This run uses the ASAP7 PDK with modified .lib files. The gates' delay, capacitance and power values were changed, so the results differ from those of the original ASAP7. The other PDK files (.lef, .gds, wire RC) are unchanged.

`src/rtl/tinyalu_core.sv`:
```
// TinyALU responder: captures A/B/op on start, returns the result with a one-cycle
// done pulse. Single-cycle ops finish at the capture edge; multiply takes MUL_LAT edges.
module tinyalu_core #(
    parameter int MUL_LAT = 3
) (
    input  logic        clk,
    input  logic        rst_n,
    input  logic        start,
    input  logic [2:0]  op,
    input  logic [7:0]  A,
    input  logic [7:0]  B,
    output logic        done,
    output logic [15:0] result,
    output logic        busy,
    output logic        err
);

    localparam int CW = $clog2(MUL_LAT);
    localparam logic [CW-1:0] CNT_INIT = CW'(MUL_LAT - 1);
    localparam logic [CW-1:0] CNT_LAST = CW'(1);

    localparam logic [2:0] OP_NOP = 3'b000;
    localparam logic [2:0] OP_ADD = 3'b001;
    localparam logic [2:0] OP_AND = 3'b010;
    localparam logic [2:0] OP_XOR = 3'b011;
    localparam logic [2:0] OP_MUL = 3'b100;
    localparam logic [2:0] OP_RST = 3'b111;

    typedef enum logic [1:0] {IDLE, MUL, RELEASE} state_t;

    state_t          state_q, state_d;
    logic [CW-1:0]   cnt_q, cnt_d;
    logic [7:0]      a_q, a_d, b_q, b_d;
    logic [15:0]     prod_q, prod_d;
    logic [15:0]     result_q, result_d;
    logic            done_q, done_d;
    logic            busy_q, busy_d;
    logic            err_q, err_d;

    // state register
    always_ff @(posedge clk or negedge rst_n) begin
        if (!rst_n) state_q <= IDLE;
        else        state_q <= state_d;
    end

    // next-state logic
    always_comb begin
        state_d = state_q;
        case (state_q)
            IDLE:    if (start) state_d = (op == OP_MUL) ? MUL : RELEASE;
            MUL: begin
                if (!start)                 state_d = IDLE;
                else if (cnt_q == CNT_LAST) state_d = RELEASE;
            end
            RELEASE: if (!start) state_d = IDLE;
            default: state_d = IDLE;
        endcase
    end

    // outputs and datapath
    always_comb begin
        cnt_d    = cnt_q;
        a_d      = a_q;
        b_d      = b_q;
        prod_d   = 16'(a_q) * 16'(b_q);
        result_d = result_q;
        done_d   = 1'b0;
        busy_d   = busy_q;
        err_d    = 1'b0;
        case (state_q)
            IDLE: begin
                if (start) begin
                    a_d = A;
                    b_d = B;
                    done_d = 1'b1;
                    case (op)
                        OP_NOP: ;
                        OP_ADD: result_d = {7'b0, {1'b0, A} + {1'b0, B}};
                        OP_AND: result_d = {8'b0, A & B};
                        OP_XOR: result_d = {8'b0, A ^ B};
                        OP_MUL: begin
                            done_d = 1'b0;
                            busy_d = 1'b1;
                            cnt_d  = CNT_INIT;
                        end
                        OP_RST: result_d = 16'h0000;
                        default: begin
                            result_d = 16'h0000;
                            err_d    = 1'b1;
                        end
                    endcase
                end
            end
            MUL: begin
                if (!start) begin
                    busy_d = 1'b0;
                end else if (cnt_q == CNT_LAST) begin
                    // with MUL_LAT=2 the product register is not yet loaded at the final edge
                    result_d = (MUL_LAT == 2) ? 16'(a_q) * 16'(b_q) : prod_q;
                    done_d   = 1'b1;
                    busy_d   = 1'b0;
                end else begin
                    cnt_d = cnt_q - CNT_LAST;
                end
            end
            default: ;
        endcase
    end

    always_ff @(posedge clk or negedge rst_n) begin
        if (!rst_n) begin
            cnt_q    <= '0;
            a_q      <= '0;
            b_q      <= '0;
            prod_q   <= '0;
            result_q <= '0;
            done_q   <= 1'b0;
            busy_q   <= 1'b0;
            err_q    <= 1'b0;
        end else begin
            cnt_q    <= cnt_d;
            a_q      <= a_d;
            b_q      <= b_d;
            prod_q   <= prod_d;
            result_q <= result_d;
            done_q   <= done_d;
            busy_q   <= busy_d;
            err_q    <= err_d;
        end
    end

    assign done   = done_q;
    assign result = result_q;
    assign busy   = busy_q;
    assign err    = err_q;

endmodule
```
`config.mk`:
```
export PLATFORM = asap7
export DESIGN_NAME = tinyalu_core
export DESIGN_NICKNAME = d
export VERILOG_FILES = /design/src/rtl/tinyalu_core.sv
export SDC_FILE = /design/constraint.sdc
export NUM_CORES = 1
export LEC_CHECK = 0
export ABC_CLOCK_PERIOD_IN_PS = 1636
export BUFFER_PORTS_ARGS = -buffer_cell BUFx4_ASAP7_75t_R
export CORE_MARGIN = 2
export CORE_UTILIZATION = 48
export CORNER = TC
export CTS_CLUSTER_SIZE = 10
export DETAILED_ROUTE_END_ITERATION = 10
export PLACE_DENSITY = 0.68
export SLEW_MARGIN = 20
export SYNTH_ARGS = -nofsm -noshare
export SYNTH_HDL_FRONTEND = slang
export SYNTH_SLANG_ARGS = --single-unit
export TC_NLDM_LIB_FILES = /design/modified/asap7sc7p5t_AO_RVT_TT_nldm_211120.lib /design/modified/asap7sc7p5t_INVBUF_RVT_TT_nldm_220122.lib /design/modified/asap7sc7p5t_OA_RVT_TT_nldm_211120.lib /design/modified/asap7sc7p5t_SIMPLE_RVT_TT_nldm_211120.lib /design/modified/asap7sc7p5t_SEQ_RVT_TT_nldm_220123.lib
```
`constraint.sdc`:
```
# times in ps, capacitances in fF
create_clock -name clk -period 1636 [get_ports clk]
set_clock_uncertainty 20 [all_clocks]
set_input_delay 81.8 -clock clk [delete_from_list [all_inputs] [get_ports clk]]
set_output_delay 81.8 -clock clk [all_outputs]
set_load 5 [all_outputs]
```
`asap7_excerpts/config.mk`:
```
# From asap7/config.mk (excerpt)
# The design's config.mk overrides what is set with ?=.
export DONT_USE_CELLS          = *x1p*_ASAP7* *xp*_ASAP7*
export DONT_USE_CELLS          += SDF* ICG*
export MIN_ROUTING_LAYER       ?= M2
export MIN_CLK_ROUTING_LAYER   ?= M4
export MAX_ROUTING_LAYER       ?= M7
```
`asap7_excerpts/tech.lef`:
```
# From asap7/lef/asap7_tech_1x_201209.lef (excerpt)
LAYER M1
  TYPE ROUTING ;
  DIRECTION VERTICAL ;
  PITCH 0.036 ;
  WIDTH 0.018 ;
END M1
LAYER M2
  TYPE ROUTING ;
  DIRECTION HORIZONTAL ;
  WIDTH 0.018 ;
  PITCH 0.045 0.036 ;
END M2
LAYER M3
  TYPE ROUTING ;
  DIRECTION VERTICAL ;
  PITCH 0.036 ;
  WIDTH 0.018 ;
END M3
LAYER M4
  TYPE ROUTING ;
  DIRECTION HORIZONTAL ;
  PITCH 0.048 ;
  WIDTH 0.024 ;
END M4
LAYER M5
  TYPE ROUTING ;
  DIRECTION VERTICAL ;
  PITCH 0.048 ;
  WIDTH 0.024 ;
END M5
LAYER M6
  TYPE ROUTING ;
  DIRECTION HORIZONTAL ;
  PITCH 0.064 ;
  WIDTH 0.032 ;
END M6
LAYER M7
  TYPE ROUTING ;
  DIRECTION VERTICAL ;
  PITCH 0.064 ;
  WIDTH 0.032 ;
  TYPE ROUTING ;
  DIRECTION VERTICAL ;
END M7
# From asap7/lef/asap7sc7p5t_28_R_1x_220121a.lef (excerpt)
SITE asap7sc7p5t
  CLASS CORE ;
  SIZE 0.054 BY 0.270 ;
END asap7sc7p5t
```
`asap7_excerpts/setRC.tcl`:
```
# From asap7/setRC.tcl (excerpt)
# Resistance in kohm and capacitance in fF, per um of wire. Final timing uses extracted values instead.
set_layer_rc -layer M2 -resistance 4.62311E-02 -capacitance 1.84542E-01
set_layer_rc -layer M3 -resistance 3.63251E-02 -capacitance 1.53955E-01
set_layer_rc -layer M4 -resistance 2.03083E-02 -capacitance 1.89434E-01
set_layer_rc -layer M5 -resistance 1.93005E-02 -capacitance 1.71593E-01
set_layer_rc -layer M6 -resistance 1.18619E-02 -capacitance 1.76146E-01
set_layer_rc -layer M7 -resistance 1.25311E-02 -capacitance 1.47030E-01
set_wire_rc -signal -resistance 3.23151E-02 -capacitance 1.73323E-01
set_wire_rc -clock -resistance 5.13971E-02 -capacitance 1.44549E-01
```
`asap7_excerpts/modified/cells.lib`:
```
/* Modified .lib (not the original ASAP7 values) */
/* An excerpt, not the whole library; the values are the modified ones that the flow read. It holds,
   for a selection of cell families, the type with the most instances after synthesis. Some cells of
   the worst setup path after layout are included. Delay tables are given for some arcs of that
   path, cut to the rows and columns near its slews and loads. Where several tables fit an arc's
   edges, the slowest sets its delay; tables that set no delay on this path are left out. Further
   tables are examples, with their first few index points only. All files have the units and
   conditions of the first. Other cells, attributes and tables are omitted. */
/* /design/modified/asap7sc7p5t_AO_RVT_TT_nldm_211120.lib (modified) */
library (asap7sc7p5t_AO_RVT_TT_nldm_211120) {
  delay_model : table_lookup;
  capacitive_load_unit (1,ff);
  leakage_power_unit : "1pW";
  time_unit : "1ps";
  voltage_unit : "1V";
  input_threshold_pct_fall : 50;
  input_threshold_pct_rise : 50;
  nom_voltage : 0.7;
  output_threshold_pct_fall : 50;
  output_threshold_pct_rise : 50;
  slew_lower_threshold_pct_fall : 10;
  slew_lower_threshold_pct_rise : 10;
  slew_upper_threshold_pct_fall : 90;
  slew_upper_threshold_pct_rise : 90;
  lu_table_template (delay_template_7x7_x1) {
    variable_1 : input_net_transition;
    variable_2 : total_output_net_capacitance;
  }
  cell (AO21x1_ASAP7_75t_R) {
    area : 0.08748;
    leakage_power () {
      value : 114.053;
    }
    pin (Y) {
      direction : output;
      function : "(A1 * A2) + (B)";
    }
    pin (A1) {
      direction : input;
      capacitance : 0.845158;
      rise_capacitance : 0.845158;
      fall_capacitance : 0.832168;
    }
    pin (A2) {
      direction : input;
      capacitance : 0.86643;
      rise_capacitance : 0.86643;
      fall_capacitance : 0.865807;
    }
    pin (B) {
      direction : input;
      capacitance : 0.86752;
      rise_capacitance : 0.858055;
      fall_capacitance : 0.86752;
    }
  }
  cell (AOI221x1_ASAP7_75t_R) {
    area : 0.20412;
    pin (Y) {
      direction : output;
      function : "(!A1 * !B1 * !C) + (!A1 * !B2 * !C) + (!A2 * !B1 * !C) + (!A2 * !B2 * !C)";
      timing () {
        related_pin : "B2";
        timing_sense : negative_unate;
        timing_type : combinational;
        when : "(A1 * !A2 * B1 * !C)";
        cell_rise (delay_template_7x7_x1) {
          index_1 ("10, 20, 40");
          index_2 ("2.88, 5.76");
          values ( \
            "32.9611, 52.9297", \
            "36.0881, 56.0515", \
            "42.223, 62.3711" \
          );
        }
      }
    }
    pin (A1) {
      direction : input;
      capacitance : 1.34106;
      rise_capacitance : 1.31567;
      fall_capacitance : 1.34106;
    }
    pin (A2) {
      direction : input;
      capacitance : 1.2699;
      rise_capacitance : 1.25672;
      fall_capacitance : 1.2699;
    }
    pin (B1) {
      direction : input;
      capacitance : 1.34058;
      rise_capacitance : 1.32167;
      fall_capacitance : 1.34058;
    }
    pin (B2) {
      direction : input;
      capacitance : 1.27848;
      rise_capacitance : 1.26905;
      fall_capacitance : 1.27848;
    }
    pin (C) {
      direction : input;
      capacitance : 1.32127;
      rise_capacitance : 1.32127;
      fall_capacitance : 1.32015;
    }
  }
}
/* /design/modified/asap7sc7p5t_INVBUF_RVT_TT_nldm_220122.lib (modified) */
library (asap7sc7p5t_INVBUF_RVT_TT_nldm_211120) {
  lu_table_template (delay_template_7x7_x1) {
    variable_1 : input_net_transition;
    variable_2 : total_output_net_capacitance;
  }
  cell (BUFx2_ASAP7_75t_R) {
    area : 0.0729;
    leakage_power () {
      value : 88.6769;
    }
    pin (Y) {
      direction : output;
      function : "A";
      timing () {
        related_pin : "A";
        timing_sense : positive_unate;
        timing_type : combinational;
        cell_rise (delay_template_7x7_x1) {
          index_1 ("5, 10, 20");
          index_2 ("1.44, 2.88, 5.76");
          values ( \
            "20.5669, 24.5936, 31.8498", \
            "22.7258, 26.668, 34.0571", \
            "26.6492, 30.618, 37.8421" \
          );
        }
      }
    }
    pin (A) {
      direction : input;
      capacitance : 0.577021;
      rise_capacitance : 0.577021;
      fall_capacitance : 0.576968;
    }
  }
  cell (INVx1_ASAP7_75t_R) {
    area : 0.04374;
    leakage_power () {
      value : 45.5313;
    }
    pin (Y) {
      direction : output;
      function : "!A";
      timing () {
        related_pin : "A";
        timing_sense : negative_unate;
        timing_type : combinational;
        cell_rise (delay_template_7x7_x1) {
          index_1 ("10, 20, 40");
          index_2 ("1.44, 2.88, 5.76");
          values ( \
            "13.0098, 19.3904, 32.1866", \
            "17.1008, 23.7044, 36.3524", \
            "23.1824, 31.6244, 44.7573" \
          );
        }
      }
    }
    pin (A) {
      direction : input;
      capacitance : 0.743914;
      rise_capacitance : 0.743914;
      fall_capacitance : 0.743576;
    }
  }
}
/* /design/modified/asap7sc7p5t_OA_RVT_TT_nldm_211120.lib (modified) */
library (asap7sc7p5t_OA_RVT_TT_nldm_211120) {
  lu_table_template (delay_template_7x7_x1) {
    variable_1 : input_net_transition;
    variable_2 : total_output_net_capacitance;
  }
  cell (OA211x2_ASAP7_75t_R) {
    area : 0.11664;
    leakage_power () {
      value : 163.199;
    }
    pin (Y) {
      direction : output;
      function : "(A1 * B * C) + (A2 * B * C)";
    }
    pin (A1) {
      direction : input;
      capacitance : 0.58571;
      rise_capacitance : 0.579748;
      fall_capacitance : 0.58571;
    }
    pin (A2) {
      direction : input;
      capacitance : 0.62029;
      rise_capacitance : 0.619981;
      fall_capacitance : 0.62029;
    }
    pin (B) {
      direction : input;
      capacitance : 0.472574;
      rise_capacitance : 0.472574;
      fall_capacitance : 0.465059;
    }
    pin (C) {
      direction : input;
      capacitance : 0.485345;
      rise_capacitance : 0.485345;
      fall_capacitance : 0.475027;
    }
  }
  cell (OAI21x1_ASAP7_75t_R) {
    area : 0.11664;
    pin (Y) {
      direction : output;
      function : "(!A1 * !A2) + (!B)";
      timing () {
        related_pin : "A1";
        timing_sense : negative_unate;
        timing_type : combinational;
        cell_rise (delay_template_7x7_x1) {
          index_1 ("10, 20, 40, 80");
          index_2 ("0.72, 1.44");
          values ( \
            "16.825, 20.9123", \
            "21.2932, 25.5927", \
            "27.6802, 33.3551", \
            "36.4108, 43.8719" \
          );
        }
      }
    }
    pin (A1) {
      direction : input;
      capacitance : 1.33488;
      rise_capacitance : 1.33488;
      fall_capacitance : 1.31646;
    }
    pin (A2) {
      direction : input;
      capacitance : 1.143;
      rise_capacitance : 1.143;
      fall_capacitance : 1.14291;
    }
    pin (B) {
      direction : input;
      capacitance : 1.50083;
      rise_capacitance : 1.49826;
      fall_capacitance : 1.50083;
    }
  }
}
/* /design/modified/asap7sc7p5t_SIMPLE_RVT_TT_nldm_211120.lib (modified) */
library (asap7sc7p5t_SIMPLE_RVT_TT_nldm_211120) {
  lu_table_template (delay_template_7x7_x1) {
    variable_1 : input_net_transition;
    variable_2 : total_output_net_capacitance;
  }
  power_lut_template (power_template_7x7_x1) {
    variable_1 : input_transition_time;
    variable_2 : total_output_net_capacitance;
  }
  cell (AND3x1_ASAP7_75t_R) {
    area : 0.08748;
    leakage_power () {
      value : 76.5776;
    }
    pin (Y) {
      direction : output;
      function : "(A * B * C)";
    }
    pin (A) {
      direction : input;
      capacitance : 0.902325;
      rise_capacitance : 0.901326;
      fall_capacitance : 0.902325;
    }
    pin (B) {
      direction : input;
      capacitance : 0.846113;
      rise_capacitance : 0.846113;
      fall_capacitance : 0.827885;
    }
    pin (C) {
      direction : input;
      capacitance : 0.845004;
      rise_capacitance : 0.845004;
      fall_capacitance : 0.825094;
    }
  }
  cell (AND4x1_ASAP7_75t_R) {
    area : 0.10206;
    pin (Y) {
      direction : output;
      function : "(A * B * C * D)";
      timing () {
        related_pin : "B";
        timing_sense : positive_unate;
        timing_type : combinational;
        cell_rise (delay_template_7x7_x1) {
          index_1 ("40, 80, 160");
          index_2 ("0.72, 1.44, 2.88, 5.76");
          values ( \
            "37.4172, 41.8207, 49.0216, 62.0026", \
            "44.1433, 48.6505, 56.2383, 69.4288", \
            "53.7199, 58.4008, 66.0291, 79.2804" \
          );
        }
      }
    }
    pin (A) {
      direction : input;
      capacitance : 0.909769;
      rise_capacitance : 0.907998;
      fall_capacitance : 0.909769;
    }
    pin (B) {
      direction : input;
      capacitance : 0.845357;
      rise_capacitance : 0.845357;
      fall_capacitance : 0.827989;
    }
    pin (C) {
      direction : input;
      capacitance : 0.840435;
      rise_capacitance : 0.840435;
      fall_capacitance : 0.820218;
    }
    pin (D) {
      direction : input;
      capacitance : 0.868702;
      rise_capacitance : 0.868702;
      fall_capacitance : 0.848847;
    }
  }
  cell (FAx1_ASAP7_75t_R) {
    area : 0.20412;
    leakage_power () {
      value : 159.142;
    }
    pin (CON) {
      direction : output;
      function : "(!A * !B) + (!A * !CI) + (!B * !CI)";
      timing () {
        related_pin : "B";
        timing_sense : negative_unate;
        timing_type : combinational;
        when : "(A * !CI)";
        cell_fall (delay_template_7x7_x1) {
          index_1 ("10, 20, 40");
          index_2 ("0.72, 1.44, 2.88");
          values ( \
            "18.9343, 23.6783, 32.8551", \
            "22.519, 27.2544, 36.5174", \
            "28.757, 34.157, 43.5955" \
          );
        }
      }
      internal_power () {
        related_pin : "CI";
        when : "(!A * B)";
        rise_power (power_template_7x7_x1) {
          index_1 ("5, 10");
          index_2 ("0.72, 1.44");
          values ( \
            "0.219085, 0.219936", \
            "0.217536, 0.218285" \
          );
        }
      }
    }
    pin (SN) {
      direction : output;
      function : "(A * B * !CI) + (A * !B * CI) + (!A * B * CI) + (!A * !B * !CI)";
    }
    pin (A) {
      direction : input;
      capacitance : 2.21062;
      rise_capacitance : 2.20618;
      fall_capacitance : 2.21062;
    }
    pin (B) {
      direction : input;
      capacitance : 2.41602;
      rise_capacitance : 2.41499;
      fall_capacitance : 2.41602;
    }
    pin (CI) {
      direction : input;
      capacitance : 1.8083;
      rise_capacitance : 1.80568;
      fall_capacitance : 1.8083;
    }
  }
  cell (NAND2x1_ASAP7_75t_R) {
    area : 0.08748;
    leakage_power () {
      value : 55.6537;
    }
    pin (Y) {
      direction : output;
      function : "(!A) + (!B)";
      timing () {
        related_pin : "A";
        timing_sense : negative_unate;
        timing_type : combinational;
        cell_rise (delay_template_7x7_x1) {
          index_1 ("5, 10");
          index_2 ("0.72, 1.44");
          values ( \
            "8.61299, 11.0733", \
            "10.0368, 12.5778" \
          );
        }
      }
    }
    pin (A) {
      direction : input;
      capacitance : 1.16842;
      rise_capacitance : 1.16842;
      fall_capacitance : 1.12569;
    }
    pin (B) {
      direction : input;
      capacitance : 1.16859;
      rise_capacitance : 1.16683;
      fall_capacitance : 1.16859;
    }
  }
  cell (NOR2x1_ASAP7_75t_R) {
    area : 0.08748;
    leakage_power () {
      value : 64.8296;
    }
    pin (Y) {
      direction : output;
      function : "(!A * !B)";
      timing () {
        related_pin : "A";
        timing_sense : negative_unate;
        timing_type : combinational;
        cell_fall (delay_template_7x7_x1) {
          index_1 ("20, 40, 80, 160");
          index_2 ("0.72, 1.44, 2.88");
          values ( \
            "19.5352, 23.4903, 30.455", \
            "25.8962, 31.4456, 40.133", \
            "35.0156, 42.0542, 54.0517", \
            "47.3261, 56.9834, 73.3081" \
          );
        }
      }
      internal_power () {
        related_pin : "B";
        rise_power (power_template_7x7_x1) {
          index_1 ("5, 10, 20");
          index_2 ("0.72, 1.44");
          values ( \
            "0.271416, 0.276736", \
            "0.262811, 0.270996", \
            "0.256903, 0.261264" \
          );
        }
      }
    }
    pin (A) {
      direction : input;
      capacitance : 1.42193;
      rise_capacitance : 1.36852;
      fall_capacitance : 1.42193;
    }
    pin (B) {
      direction : input;
      capacitance : 1.4444;
      rise_capacitance : 1.4444;
      fall_capacitance : 1.44089;
    }
  }
  cell (OR3x1_ASAP7_75t_R) {
    area : 0.08748;
    leakage_power () {
      value : 59.2719;
    }
    pin (Y) {
      direction : output;
      function : "(A) + (B) + (C)";
      timing () {
        related_pin : "A";
        timing_sense : positive_unate;
        timing_type : combinational;
        cell_rise (delay_template_7x7_x1) {
          index_1 ("5, 10");
          index_2 ("0.72, 1.44");
          values ( \
            "9.97853, 12.2737", \
            "11.2353, 13.5262" \
          );
        }
      }
    }
    pin (A) {
      direction : input;
      capacitance : 0.621084;
      rise_capacitance : 0.621084;
      fall_capacitance : 0.618883;
    }
    pin (B) {
      direction : input;
      capacitance : 0.580715;
      rise_capacitance : 0.56883;
      fall_capacitance : 0.580715;
    }
    pin (C) {
      direction : input;
      capacitance : 0.581015;
      rise_capacitance : 0.568022;
      fall_capacitance : 0.581015;
    }
  }
  cell (TIEHIx1_ASAP7_75t_R) {
    area : 0.04374;
    leakage_power () {
      value : 0.491026;
    }
    pin (H) {
      direction : output;
      function : "1";
    }
  }
  cell (XNOR2x2_ASAP7_75t_R) {
    area : 0.16038;
    leakage_power () {
      value : 122.999;
    }
    pin (Y) {
      direction : output;
      function : "(A * B) + (!A * !B)";
      timing () {
        related_pin : "B";
        timing_sense : negative_unate;
        timing_type : combinational;
        when : "!A";
        cell_rise (delay_template_7x7_x1) {
          index_1 ("40, 80, 160");
          index_2 ("1.44, 2.88");
          values ( \
            "48.593, 52.8528", \
            "57.4129, 61.6823", \
            "69.3412, 73.6258" \
          );
        }
      }
    }
    pin (A) {
      direction : input;
      capacitance : 1.25472;
      rise_capacitance : 1.24923;
      fall_capacitance : 1.25472;
    }
    pin (B) {
      direction : input;
      capacitance : 1.21305;
      rise_capacitance : 1.21305;
      fall_capacitance : 1.07814;
    }
  }
}
/* /design/modified/asap7sc7p5t_SEQ_RVT_TT_nldm_220123.lib (modified) */
library (asap7sc7p5t_SEQ_RVT_TT_nldm_220123) {
  lu_table_template (delay_template_7x7) {
    variable_1 : input_net_transition;
    variable_2 : total_output_net_capacitance;
  }
  power_lut_template (passive_power_template_7x1) {
    variable_1 : input_transition_time;
  }
  cell (DFFASRHQNx1_ASAP7_75t_R) {
    area : 0.37908;
    leakage_power () {
      value : 155.82;
    }
    pin (QN) {
      direction : output;
      function : "IQN";
      timing () {
        related_pin : "CLK";
        timing_sense : non_unate;
        timing_type : rising_edge;
        cell_rise (delay_template_7x7) {
          index_1 ("20, 40, 80");
          index_2 ("11.52, 23.04");
          values ( \
            "90.0517, 128.105", \
            "94.6615, 132.845", \
            "101.235, 139.394" \
          );
        }
      }
    }
    pin (CLK) {
      direction : input;
      capacitance : 0.555479;
      rise_capacitance : 0.555479;
      fall_capacitance : 0.553315;
      internal_power () {
        when : "(!D * !RESETN * !SETN * !QN)";
        rise_power (passive_power_template_7x1) {
          index_1 ("5, 10, 20");
          values ( \
            "0.328427, 0.324853, 0.31885" \
          );
        }
      }
    }
    pin (D) {
      direction : input;
      capacitance : 0.674015;
      rise_capacitance : 0.674015;
      fall_capacitance : 0.670506;
    }
    pin (RESETN) {
      direction : input;
      capacitance : 0.887748;
      rise_capacitance : 0.887748;
      fall_capacitance : 0.884789;
    }
    pin (SETN) {
      direction : input;
      capacitance : 1.29534;
      rise_capacitance : 1.29269;
      fall_capacitance : 1.29534;
    }
    ff (IQN,IQNN) {
      clear : "!SETN";
      clocked_on : "CLK";
      next_state : "!D";
      preset : "!RESETN";
    }
  }
}
```
# results with the modified .lib
# == Cells and area after synthesis, for the excerpt's cell types ==
# synth_cell_usage
lib_cell,count,total_area_um2
INVx1,97,4.243
NOR2x1,83,7.261
DFFASRHQNx1,55,20.849
FAx1,40,8.165
AO21x1,36,3.149
XNOR2x2,27,4.330
BUFx2,23,1.677
OR3x1,21,1.837
OA211x2,14,1.633
AND3x1,12,1.050
OAI21x1,9,1.050
NAND2x1,8,0.700
AND4x1,2,0.204
AOI221x1,1,0.204
TIEHIx1,1,0.044
types not in the excerpt (21),100,13.312
all cells,529,69.707

# == Slew, load and delay along the final worst setup path ==
# With extracted wires. A load is pins plus wire; the timer also models wire resistance, so a delay can differ from the table's value at that load.
# layout_path_start
kind,reg2reg
launch_clock_arrival_ps,77.5
# layout_arcs
lib_cell,arc,edges,input_wire_delay_ps,in_slew_ps,fanout,load_fF,arc_delay_ps,t_out_ps
DFFASRHQNx1,CLK->QN,rise->rise,0.0,44.7,11,15.98,109.7,187.2
NOR2x1,A->Y,rise->fall,0.8,129.3,2,2.42,61.2,249.2
XNOR2x2,B->Y,fall->rise,0.2,65.3,1,1.25,53.6,302.9
XNOR2x2,B->Y,rise->fall,0.1,16.6,1,2.45,51.5,354.5
FAx1,B->CON,fall->rise,0.1,21.0,1,0.84,29.2,383.7
FAx1,CON->SN,rise->fall,0.0,42.4,1,0.83,21.3,405.0
INVx1,A->Y,fall->rise,0.0,32.7,1,2.45,26.4,431.4
FAx1,B->CON,rise->fall,0.1,32.8,1,0.77,26.8,458.3
FAx1,CON->SN,fall->rise,0.0,32.3,1,0.81,22.4,480.7
INVx1,A->Y,rise->fall,0.0,48.6,1,2.47,27.2,507.9
FAx1,B->CON,fall->rise,0.2,31.5,5,5.14,70.2,578.2
FAx1,CON->SN,rise->fall,0.0,119.2,4,3.49,56.7,634.9
OA211x2,B->Y,fall->fall,0.4,115.7,1,0.85,98.4,733.8
AO221x1,C->Y,fall->fall,0.1,23.1,2,2.84,51.6,785.4
AOI221x1,B2->Y,fall->rise,0.4,34.9,3,3.09,42.1,827.9
AND4x1,B->Y,rise->rise,0.2,67.9,1,1.56,47.1,875.3
NOR2x1,A->Y,rise->fall,0.1,24.1,1,1.44,25.1,900.5
OAI21x1,A1->Y,fall->rise,0.2,25.7,1,0.74,23.3,923.9
# layout_capture
arrival_time_ps,924.0
required_ps,1677.7
path_slack_ps,753.8

# results with the modified .lib
==> metrics.csv <==
stage,metric,value,unit
clock_network,# resized after CTS,0,
cells_and_area,ANT cells,0,
critical_path,CP required,1678,ps
hold_path,WHS Path Cells,2,
cells_and_area,share of layout cells above drive strength 1,0.2670,
pwr,Lkg Pwr,37.46,nW
clock_network,Clk Tree Root Cell,BUFx4,
cells_and_area,final core occ,0.5419,
pwr,Sequential Power Share,0.220,
detailed_routing,M4 routed WL,106,um
hold_path,Worst Hold Class,primary input to flip-flop,
timing,RSZ-0062 raised after global routing,false,
critical_path,R2R cell count,14,
critical_path,max incr delay on CP,127,ps
synthesis,Synth async-reset ratio,1.000,
detailed_routing,WL M3,596,um
clock_network,"Clk pin slew, worst setup/hold paths",45,ps
clock_network,Post-CTS Setup Bufs,0,
place,final RePlAce weighted congestion,0.5605,
critical_path,CP Capture Type,flip-flop,
detailed_routing,Post-Route WL,1228,um
die,die width,16.05,um
global_route,GRT overflow,0,
critical_path,CP Cell Sequence,NOR2x1 -> XNOR2x2 -> XNOR2x2 -> FAx1 -> INVx1 -> FAx1 -> INVx1 -> FAx1 -> OA211x2 -> AO221x1 -> AOI221x1 -> AND4x1 -> NOR2x1 -> OAI21x1,
critical_path,Critical Path Most Common Cell,FAx1,
critical_path,FF-to-FF Start,a_q[0]$_DFFE_PN0P_,
synthesis,"top cells by area, synth","DFFASRHQNx1, FAx1, NOR2x1",
detailed_routing,DRC violations left,0,
critical_path,slowest CP cell,FAx1,
detailed_routing,initial DRC count,211,
hold_path,Hold Crit Start,op[2],
die,Placement Rows,44,
clock_network,maximum clock insertion buffer count,2,
job,Max-Cap Viols,0,
pwr,Switching Share,0.4673,
pwr,Cell Int Power,209.7,uW
critical_path,Critical path buffers and inverters,2,
pwr,pwr dens,5103,mW/mm^2
synthesis,Post-Synthesis Cells,529,
synthesis,most frequent cell after synthesis,INVx1,
critical_path,Worst path depth,14,
timing,Final Hold Violating Endpoints,0,
critical_path,cell family with most CP delay,adder cells,
die,die height,16.05,um
clock_network,Sink Count,55,
timing,final slew viol count,0,
synthesis,"top cells by count, synth","INVx1, NOR2x1, DFFASRHQNx1",
pwr,Sw Pwr,184.0,uW
timing,Least-Margin Pin Slew,198.1,ps
detailed_routing,vias,4432,
synthesis,average instance area after synthesis,0.1318,um^2
pwr,clock network power share,0.066,
clock_network,H-tree depth,2,
synthesis,Yosys cell types,36,
critical_path,CP max FO,11,
timing,Final Cycle Share,0.5393,
status,status,completed,
synthesis,top cell type's share of synthesized area,0.2991,
synthesis,XOR/XNOR share of the synthesized area,0.1272,
clock_network,Clock Latency Late Sink,78,ps
detailed_routing,vias per cell,6.414,
synthesis,dominant cell type by area after synthesis,DFFASRHQNx1,
place,placed insts,683,
timing,Final min period,882.2,ps
die,num ports,41,
timing,Finish-stage setup viols,0,
timing,Setup TNS,0,ps
global_route,global-route wire length before repair,2032,um
global_route,vias in the first global route,4121,
global_route,Total Routing Usage GR,0.05848,
synthesis,"Seq/Total Area, Yosys",0.2991,
critical_path,CP Launch Point,a_q[0]$_DFFE_PN0P_,
clock_network,cts bufs inserted,5,
detailed_routing,post-route ant nets,0,
cells_and_area,net total in the final layout,664,
detailed_routing,drt first pass iters,4,
timing,FMAX,1133,MHz
synthesis,post-synthesis adder-cell area fraction,0.1378,
die,effective utilization at floorplan,0.4895,
synthesis,main combinational cell family by area after synthesis,simple AND/OR/NAND/NOR gates,
place,Post-DP HPWL,1024,um
critical_path,Setup Crit Path Kind,flip-flop to flip-flop,
pwr,Gate power share,0.714,
global_route,largest net degree at the start of global routing,56,
die,core area,142.4,um^2
synthesis,synthesized flop and latch total,55,
critical_path,Arrival @ worst endpoint,924,ps
timing,relative slew slack,0.3810,
synthesis,Ys Warns,1,
detailed_routing,Avg WL per Cell,1.777,um
detailed_routing,M2 Wirelength,485,um
synthesis,post-synthesis simple-gate area fraction,0.1943,
clock_network,CTS tree,done,
synthesis,Mapped Area,69.71,um^2
pwr,Max VDD drop,1.507,mV
clock_network,cts hold-fix bufs,0,
synthesis,post-synthesis compound-gate area fraction,0.1414,
critical_path,Worst setup SP type,flip-flop,
die,die area,257.6,um^2
synthesis,"Top FF cell, synth",DFFASRHQNx1,
cells_and_area,fin cells,691,
cells_and_area,area delta synth->final,10.71,%
place,port bufs,40,
state kept, by name, indices dropped and copies added, names as in the netlist:
register	count
a_q	8
b_q	8
busy	1
cnt_q	2
done	1
err	1
prod_q	16
result	16
state_q	2
area by class of cell:
cell class | count | area [um^2]
inverters | 97 | 4.243
clock buffers | 5 | 0.5103
repair buffers | 41 | 4.170
flip-flops and latches | 55 | 20.85
well taps | 88 | 2.566
multi-input cells | 347 | 41.87
tie cells | 55 | 2.406
fillers | 773 | 65.25
clock inverters | 3 | 0.5540
metal layers:
layer,vias to the layer above,global-route usage,part of all wire
M6,0,0,0
M4,32,0.01237,0.086
M2,2529,0.1425,0.39
M3,215,0.1142,0.49
M7,-,0,0
M1,1656,-,-
M5,0,0.01464,0.033
cell usage in the layout (no fill, tap or decap), drive strengths merged, types with 12 or more instances in the layout:
| master | count |
|---|---|
| AND3 | 12 |
| AO21 | 36 |
| BUF | 46 |
| DFFASRHQN | 55 |
| FA | 40 |
| INV | 99 |
| NOR2 | 85 |
| OA211 | 14 |
| OR2 | 13 |
| OR3 | 21 |
| TIEHI | 55 |
| XNOR2 | 30 |
| XOR2 | 25 |
power groups by stage:
stage	Sequential, mW	Combinational, mW	Clock (mW)
4_1_cts	0.0866	0.282	0.0264
5_1_grt	0.0877	0.294	0.0278
3_3_place_gp	0.0879	0.279	0
3_5_place_dp	0.0882	0.282	0
2_1_floorplan	0.0705	0.282	0
6_report	0.0865	0.281	0.0260
logic make-up (layout without fill, tap and decap cells):
group,Yosys count,in the layout
buffers and inverters,126,146
xor gates and xnor gates,55,55
and+or+nand+nor,152,152
DFF,55,55
adders and majority gates,51,51
other,1,55
AOI/OAI and AO/OA,89,89
metrics by stage:
step	total power, mW	setup WS (ps)	cell area (um^2)	hold slack [ps]
after global placement	0.3669	777.1	76.11	34.70
final	0.3938	753.8	77.17	10.71
after detailed placement	0.3704	761.4	76.11	35.10
after CTS	0.3953	755.8	77.17	9.341
after floorplan	0.3522	821.1	72.07	33.38
after global routing	0.4092	720.9	77.17	7.190
worst paths after layout:
kind                                                to  slack, ps
worst max-delay path              prod_q[15]$_DFF_PN0_        754
worst min-delay path                     err$_DFF_PN0_         11
worst max register to register    prod_q[15]$_DFF_PN0_        754
worst min register to register  result[13]$_DFFE_PN0P_         33
max in group asynchronous          prod_q[0]$_DFF_PN0_       1528
min in group asynchronous         cnt_q[0]$_DFFE_PN0P_         24
Power figures use the tool's default switching activity.
